**config.mk**
```make
export PLATFORM = asap7
export DESIGN_NAME = wr_port_arbiter8
export DESIGN_NICKNAME = d
export VERILOG_FILES = /design/src/rtl/wr_port_arbiter8.sv
export SDC_FILE = /design/constraint.sdc
export NUM_CORES = 1
export LEC_CHECK = 0
export CAP_MARGIN = 20
export CORE_MARGIN = 1
export CORE_UTILIZATION = 44
export CORNER = BC
export DETAILED_ROUTE_END_ITERATION = 16
export DONT_BUFFER_PORTS = 1
export PLACE_DENSITY = 0.69
export SYNTH_ARGS = -nofsm -noshare
export SYNTH_HDL_FRONTEND = slang
export SYNTH_SLANG_ARGS = --single-unit
```
**constraint.sdc**
```tcl
# times in ps, capacitances in fF
create_clock -name clk -period 517 [get_ports clk]
set_input_delay 51.7 -clock clk [delete_from_list [all_inputs] [get_ports clk]]
set_output_delay 51.7 -clock clk [all_outputs]
set_load 1 [all_outputs]
```
**src/rtl/wr_port_arbiter8.sv**
```systemverilog
// Round-robin owner arbitration for one shared register-file write port among 8 requesters.
// One dead cycle separates owners, and a hold limit forcibly revokes long grants.
module wr_port_arbiter8 #(
   parameter int unsigned MAX_HOLD = 4,
   parameter int unsigned CNT_W    = 4
) (
   input  logic       clk,
   input  logic       reset,
   input  logic [7:0] req,
   input  logic [7:0] done,
   output logic [2:0] grant_idx,
   output logic       grant_en,
   output logic [7:0] grant_oh,
   output logic       timeout
);

   localparam int unsigned N  = 8;
   localparam int unsigned IW = 3;

   typedef enum logic {IDLE, GRANTED} state_t;

   state_t            state;
   logic [IW-1:0]     last;
   logic [CNT_W-1:0]  hold_cnt;
   logic [IW-1:0]     pick_idx;

   // First requester after last, wrapping; the scan ends at last so it has the lowest priority.
   function automatic logic [IW-1:0] pick_next(input logic [N-1:0] r, input logic [IW-1:0] l);
      logic [IW-1:0] cand;
      logic [IW-1:0] sel;
      logic          found;
      sel   = l;
      found = 1'b0;
      for (int k = 1; k <= int'(N); k++) begin
         cand = l + IW'(k);
         if (!found && r[cand]) begin
            sel   = cand;
            found = 1'b1;
         end
      end
      return sel;
   endfunction

   assign pick_idx = pick_next(req, last);

   always_ff @(posedge clk or negedge reset) begin
      if (!reset) begin
         state     <= IDLE;
         grant_idx <= '0;
         grant_en  <= 1'b0;
         grant_oh  <= '0;
         timeout   <= 1'b0;
         hold_cnt  <= '0;
         last      <= IW'(N - 1);
      end else begin
         timeout <= 1'b0;
         case (state)
            IDLE: begin
               grant_en <= 1'b0;
               grant_oh <= '0;
               if (|req) begin
                  grant_idx <= pick_idx;
                  grant_en  <= 1'b1;
                  grant_oh  <= N'(1) << pick_idx;
                  last      <= pick_idx;
                  hold_cnt  <= CNT_W'(1);
                  state     <= GRANTED;
               end
            end
            GRANTED: begin
               // Release wins over timeout when both land on the same edge.
               if (done[grant_idx] || !req[grant_idx]) begin
                  grant_en <= 1'b0;
                  grant_oh <= '0;
                  state    <= IDLE;
               end else if (hold_cnt == CNT_W'(MAX_HOLD)) begin
                  grant_en <= 1'b0;
                  grant_oh <= '0;
                  timeout  <= 1'b1;
                  state    <= IDLE;
               end else begin
                  hold_cnt <= hold_cnt + CNT_W'(1);
               end
            end
            default: state <= IDLE;
         endcase
      end
   end

   a_onehot: assert property (@(posedge clk) disable iff (!reset) $onehot0(grant_oh));
   a_oh_match: assert property (@(posedge clk) disable iff (!reset)
      grant_oh == (grant_en ? (N'(1) << grant_idx) : N'(0)));
   a_timeout_fall: assert property (@(posedge clk) disable iff (!reset)
      timeout |-> $fell(grant_en));

endmodule

```
==> results.txt, run 1 <==
Final Slew Violations: 0
Worst Hold Class: input pin to asynchronous set/reset pin
RSZ-0062 raised after global routing: no
port bufs: 0
Synth Warn #: 1
Area growth syn-to-layout: 7.51%
commonest non-fill, non-tap cell in the layout: INVx1
Vias: 2335
max_cap viols: 0
Syn Area/Cell: 0.126 µm²
share of layout cells above drive strength 1: 0.244
Synth top area share: 0.272
synth top area cells: DFFASRHQNx1, NAND2x1, OA211x2
Post-CTS Setup Repair Bufs: 0
CP max-delay cell: DFFASRHQNx1
ANT cells: 0
status: finished clean
Final Critical Period: 368 ps
cell area after layout: 31.5 µm²
Post-DP Area: 31.0 µm²
WP data required: 549 ps
cell repeated most along the worst path: OA211x2
root buffer cell: BUFx2
Syn Inst Count: 233
kind of cell adding the most delay to the critical path: simple AND/OR/NAND/NOR gates
worst skew pair latency: 35 ps
R2R depth: 8
die area: 103 µm²
FF+latch count, synth: 21
CTS Buf Count: 3
M3 WL post-DR: 288 µm
Routed M2 length: 217 µm
CTS max path bufs: 2
WL M4: 67 µm
DR top layer: M5
Total GRT Usage: 0.0702
top cell type by total area after synthesis: DFFASRHQNx1
DR DRC count: 0
CP Capture Type: flop
Setup violations, final: 0
Syn Std Cell Area: 29.3 µm²
CP Launch Type: flop
Clock transition at path regs: 26 ps
setup TNS: 0 ps
Clock Skews: 3.08 ps
filler cell count: 351
TritonCTS clock tree: built
arrival time worst endpoint: 401 ps
Cell variety after synth: 33
Seq/Total Area, Yosys: 0.272
via density per instance: 7.58
Vert. Die Dim: 10.2 µm
drt total wl: 584 µm
DP HPWL: 467 µm
first-pass GRT wire length: 941 µm
CP Buf/Inv Count: 0
clk sinks: 21
CP peak stage delay: 112 ps
critical path, cell by cell: NAND2x1 > XNOR2x2 > OR3x1 > OA211x2 > AND4x1 > OA211x2 > OR4x1 > AO32x1
Die Span X: 10.2 µm
sequential standard cell area: 7.96 µm²
WP depth: 8
Tcrit/Tclk final: 0.713
vias in the first global route: 2030
Clock H-tree levels: 1
crit-path max FO: 30
core box area: 63.4 µm²
worst hold margin: 21.2 ps
nets@finish: 269
ANT nets after route: 0
Cell Rows: 29
largest net degree at the start of global routing: 31
kind of critical path: flop to flop
worst-margin pin slew: 188 ps
Highest Clock Rate: 2.71 GHz
multi-input logic area: 19.0 µm²
global route total overflow: 0
DR iter-0 viols: 43
highest-count cells in the layout ignoring fill and taps: INVx1, OR3x1, NAND2x1
final hold viol count: 0
RePlAce Congestion: 0.563
I/O pin count: 31
wire per inst: 1.90 µm
DR pass1 iterations: 4
Initial Util: 0.462
Worst slew margin: 0.414
==> worst paths after layout <==
| check | start | slack, ps | to |
|---|---|---|---|
| setup reg to reg | last[1] | 149 | grant_oh[2] |
| hold reg to reg | grant_en | 39 | grant_en |
| setup / recovery | last[1] | 149 | grant_oh[2] |
| max in group asynchronous | reset | 456 | last[0] |
| min in group clk | grant_en | 39 | grant_en |
| hold / removal | reset | 21 | hold_cnt[1] |
==> routing by layer <==
metal | GRT usage | vias up
M1 | - | 871
M4 | 0.0266 | 10
M6 | 0 | 0
M3 | 0.143 | 168
M2 | 0.162 | 1286
M7 | 0 | -
M5 | 0.00882 | 0
==> logic make-up after synthesis <==
family          share of synthesized area
compound gates                      0.279
xor+xnor                           0.0383
buf+inv                            0.0781
flops                               0.272
other cells                       0.00149
simple gates                        0.331
==> flip-flops by register name, summed over array words and instances (netlist names) <==
| register | count |
|---|---|
| grant_idx | 3 |
| timeout | 1 |
| grant_oh | 8 |
| grant_en | 1 |
| hold_cnt | 4 |
| state | 1 |
| last | 3 |
==> cell usage after synthesis, drive strengths merged <==
| library cell | instances |
|---|---|
| OA211 | 18 |
| AND4 | 9 |
| OA21 | 8 |
| OR4 | 8 |
| AO32 | 9 |
| AOI22 | 2 |
| DFFASRHQN | 21 |
| AO211 | 5 |
| AO21 | 5 |
| AND3 | 7 |
| BUF | 10 |
| AO22 | 2 |
| AOI211 | 1 |
| OAI21 | 4 |
| AND2 | 10 |
| AOI21 | 11 |
| OAI22 | 1 |
| OR5 | 5 |
| XNOR2 | 5 |
| NOR3 | 6 |
| INV | 28 |
| NOR2 | 2 |
| TIEHI | 1 |
| OR3 | 24 |
| NAND2 | 26 |
| XOR2 | 2 |
| OR2 | 3 |
==> area by class of cell <==
class,count,share of cell area
clock buffers,4,0.0143
inverters,28,0.0389
multi-input cells,173,0.604
flip-flops and latches,21,0.253
well taps,58,0.0537
tie cells,21,0.0291
repair buffers,3,0.00786
==> what timing repair did <==
action,CTS,global route
hold endpoints to repair,21,0
resized for setup,0,0
hold buffers,1,0
==> metrics by stage <==
step                      cells  setup slack [ps]   util
after floorplan             253               235      -
after global routing        308               139  0.497
final                       308               149  0.497
after detailed placement    303               158  0.489
after CTS                   308               153  0.497
after global placement      303               159  0.489
Power of run 1 is not shown: default switching activity piles up to over one toggle a cycle in this logic, so the estimate is an artifact.
==> run 2: changes to the inputs <==
Settings changed: PLACE_DENSITY 0.69 to 0.71.
Clock period 517 ps to 330 ps, I/O delays scaled along.
==> run 2 against run 1 <==
Critical path depth increased by 1. Register-to-register slack got worse by 140 ps. Via count decreased by 1.2%. Cell count increased by 0.97%. Die area unchanged. Sequential cell count unchanged. Core utilization increased by 0.51 points. Clock skew increased by 0.80 ps. Worst hold slack got worse by 19 ps. Design area increased by 1.0%. Highest routed layer unchanged. Largest cell class unchanged. First-iteration DRC count decreased by 2.3%.
==> results.txt, run 2 (synthesis results as in run 1) <==
largest net degree at the start of global routing: 36
Worst R2R Start: last[1]
CTS Buf Count: 3
via density per instance: 7.41
Worst Hold Class: input pin to asynchronous set/reset pin
Total GRT Usage: 0.0712
setup TNS: 0 ps
Place WS: 24.2 ps
Die Span X: 10.2 µm
die area: 103 µm²
wire per inst: 1.93 µm
Vert. Die Dim: 10.2 µm
share of layout cells above drive strength 1: 0.253
most flop-heavy register: grant_oh
drt total wl: 600 µm
DR pass1 iterations: 2
Tcrit/Tclk final: 0.970
max FFs per register: 8
CP max-delay cell: DFFASRHQNx1
arrival time worst endpoint: 356 ps
Initial Util: 0.462
Clock H-tree levels: 1
root buffer cell: BUFx2
first-pass GRT wire length: 949 µm
final hold viol count: 0
kind of critical path: flop to flop
commonest non-fill, non-tap cell in the layout: INVx1
r2r setup slk: 10 ps
Cell Rows: 29
clk sinks: 21
final setup margin: 9.86 ps
core box area: 63.4 µm²
Area growth syn-to-layout: 8.60%
Largest regs: grant_oh x8, hold_cnt x4
CP Launch Type: flop
Final Critical Period: 320 ps
DR DRC count: 0
nets@finish: 272
Clock Skews: 3.88 ps
CTS max path bufs: 2
Vias: 2306
crit-path max FO: 35
global route total overflow: 0
TritonCTS clock tree: built
CP Capture Type: flop
multi-input logic area: 19.0 µm²
Worst slew margin: 0.640
Final Slew Violations: 0
ANT nets after route: 0
CP peak stage delay: 46 ps
WP data required: 366 ps
worst r2r dst: grant_oh[2]
vias in the first global route: 1986
filler cell count: 355
Highest Clock Rate: 3.12 GHz
critical path, cell by cell: BUFx6f > NAND2x1 > OA211x2 > NOR3x1 > OR4x2 > OR5x1 > AND4x1 > OR4x1 > AO32x1
highest-count cells in the layout ignoring fill and taps: INVx1, OR3x1, NAND2x1
port bufs: 0
worst-margin pin slew: 115 ps
ANT cells: 0
sequential standard cell area: 7.96 µm²
worst skew pair latency: 36 ps
RePlAce Congestion: 0.562
DR iter-0 viols: 42
DP HPWL: 478 µm
max_cap viols: 0
Setup violations, final: 0
I/O pin count: 31
RSZ-0062 raised after global routing: no
Clock transition at path regs: 28 ps
R2R depth: 9
status: finished clean
==> run 2: changes by cell type in the layout (fill, tap and decap cells not counted) <==
cell,before,now
BUFx3,2,4
BUFx6f,0,1
==> run 2: layer usage <==
| metal | global-route usage | wire, µm | part of all wire |
|---|---|---|---|
| M2 | 0.166 | 226 | 0.38 |
| M3 | 0.143 | 291 | 0.49 |
| M4 | 0.0278 | 70 | 0.12 |
| M5 | 0.00840 | 11 | 0.018 |
| M6 | 0 | 0 | 0 |
| M7 | 0 | 0 | 0 |
==> run 2: worst max-delay path, delay by kind of cell (launching register included) <==
family / cells / cell delay, ps
AOI/OAI and AO/OA: 2 / 56
buffers and inverters: 1 / 21
DFF: 1 / 46
and+or+nand+nor: 6 / 177
==> run 2: timing repair <==
item                                   in CTS  in global routing
hold buffers                                1                  0
gates resized for setup                     0                  0
setup buffers                               0                  0
endpoints found under the hold margin      21                  0
==> run 2: stage by stage <==
step	instance area, µm²	util	cells	hold slack (ps)
finish	31.8	0.502	311	1.86
global route	31.8	0.502	311	1.75
CTS	31.8	0.502	311	3.05
detailed placement	31.3	0.494	306	14.0
global placement	31.3	0.494	306	14.4
floorplan	30.2	-	253	7.21
==> run 2: worst max-delay path by stage <==
stage,from,end
detailed placement,last[1],grant_oh[2]
global route,last[1],grant_oh[2]
floorplan,last[0],grant_oh[2]
finish,last[1],grant_oh[2]
global placement,last[1],grant_oh[2]
CTS,last[1],grant_oh[2]
==> run 2: layout make-up <==
cell class / instances / area share
clock buffers: 4 / 0.0142
inverters: 28 / 0.0385
multi-input cells: 173 / 0.598
flip-flops and latches: 21 / 0.250
well taps: 58 / 0.0531
tie cells: 21 / 0.0288
repair buffers: 6 / 0.0179
Power of run 2 is left out for the same reason.
==> run 3: changes to the inputs <==
Settings changed: CORE_MARGIN 1 to not set, CORE_UTILIZATION 44 to 26, CTS_BUF_LIST set to BUFx4_ASAP7_75t_R, PLACE_DENSITY 0.71 to 0.51.
==> run 3 against run 2 <==
Sequential cell count unchanged. Critical endpoint unchanged. Worst setup slack improved by 11 ps. Design area up 2.0%. Highest routed layer unchanged. Routed wire length is 9.5% higher. Register-to-register slack gained 11 ps.
==> results.txt, run 3 (synthesis results as in run 1) <==
arrival time worst endpoint: 345 ps
Vias: 2324
dpl cells: 327
post-cts sizing count: 0
crit-path max FO: 35
DR pass1 iterations: 4
CTS Buf Count: 3
Post-Layout Cell Count: 332
worst-margin pin slew: 70.4 ps
CTS max path bufs: 2
DP HPWL: 540 µm
wire per inst: 1.98 µm
status: finished clean
Total GRT Usage: 0.0496
via density per instance: 7.00
final core utilization: 0.291
sequential standard cell area: 7.96 µm²
ANT cells: 0
Routed M2 length: 271 µm
final hold viol count: 0
clk sinks: 21
Clock H-tree levels: 1
Clock Skews: 2.68 ps
kind of critical path: flop to flop
commonest non-fill, non-tap cell in the layout: INVx1
Clock transition at path regs: 18 ps
Final Critical Period: 309 ps
multi-input logic area: 19.0 µm²
ANT nets after route: 0
Tcrit/Tclk final: 0.937
Initial Util: 0.263
DR DRC count: 0
first-pass GRT wire length: 1040 µm
Highest Clock Rate: 3.23 GHz
die area: 159 µm²
share of layout cells above drive strength 1: 0.256
worst skew pair latency: 39 ps
highest-count cells in the layout ignoring fill and taps: INVx1, OR3x1, NAND2x1
global route total overflow: 0
Die Span X: 12.6 µm
WL M4: 56 µm
DR iter-0 viols: 70
Final Slew Violations: 0
Largest regs: grant_oh x8, hold_cnt x4
Setup violations, final: 0
vias in the first global route: 1992
RSZ-0062 raised after global routing: no
I/O pin count: 31
port bufs: 0
largest net degree at the start of global routing: 36
Worst Hold Class: input pin to asynchronous set/reset pin
filler cell count: 513
max_cap viols: 0
max FFs per register: 8
most flop-heavy register: grant_oh
CTS Hold Bufs: 1
nets@finish: 273
Worst slew margin: 0.780
Vert. Die Dim: 12.6 µm
CP Launch Type: flop
core box area: 111 µm²
Area growth syn-to-layout: 10.8%
WP data required: 366 ps
M3 WL post-DR: 312 µm
setup TNS: 0 ps
drt total wl: 657 µm
root buffer cell: BUFx4
CP Capture Type: flop
Post-CTS Setup Repair Bufs: 0
TritonCTS clock tree: built
RePlAce Congestion: 0.579
Cell Rows: 39
## run 3: cell types whose count changed in the layout (fill, tap and decap cells not counted), sizes merged
| cell | delta |
|---|---|
| INV | +1 |
## run 3: layout make-up
cell class,count,share of cell area
multi-input cells,173,0.586
flip-flops and latches,21,0.245
tie cells,21,0.0283
clock inverters,1,0.00180
inverters,28,0.0377
well taps,78,0.0700
clock buffers,3,0.00943
repair buffers,7,0.0220
## run 3: critical path: stages, from the launching register on
cell         delay [ps]
DFFASRHQNx1          44
BUFx6f               25
NAND2x1              18
OA211x2              28
NOR3x1               18
OR4x2                39
OR5x1                43
AND4x1               18
OR4x1                37
AO32x1               27
## run 3: metrics by stage
step                      hold WS (ps)  setup slack (ps)  instance area [µm²]
after detailed placement          12.3              25.8                 32.0
after floorplan                   7.21              48.1                 30.2
after CTS                         2.58              23.5                 32.5
after global placement            11.8              27.9                 32.0
final                             1.76              20.8                 32.5
after global routing              1.14              11.0                 32.5
## run 3: final timing paths
kind                       depth (start not counted)            to      from  slack [ps]
hold / removal                                     1   hold_cnt[3]     reset           2
hold reg to reg                                    1      grant_en  grant_en          39
max in group asynchronous                          1       last[1]     reset         293
setup / recovery                                   9   grant_oh[2]   last[1]          21
min in group clk                                   3  grant_idx[1]    req[6]          30
setup reg to reg                                   9   grant_oh[2]   last[1]          21
## run 3: layer usage
metal | vias up | track usage | part of all wire
M1 | 879 | - | -
M2 | 1269 | 0.120 | 0.41
M3 | 148 | 0.0957 | 0.47
M4 | 28 | 0.0163 | 0.085
M5 | 0 | 0.00917 | 0.026
M6 | 0 | 0 | 0
M7 | - | 0 | 0
Power of run 3 is left out for the same reason.
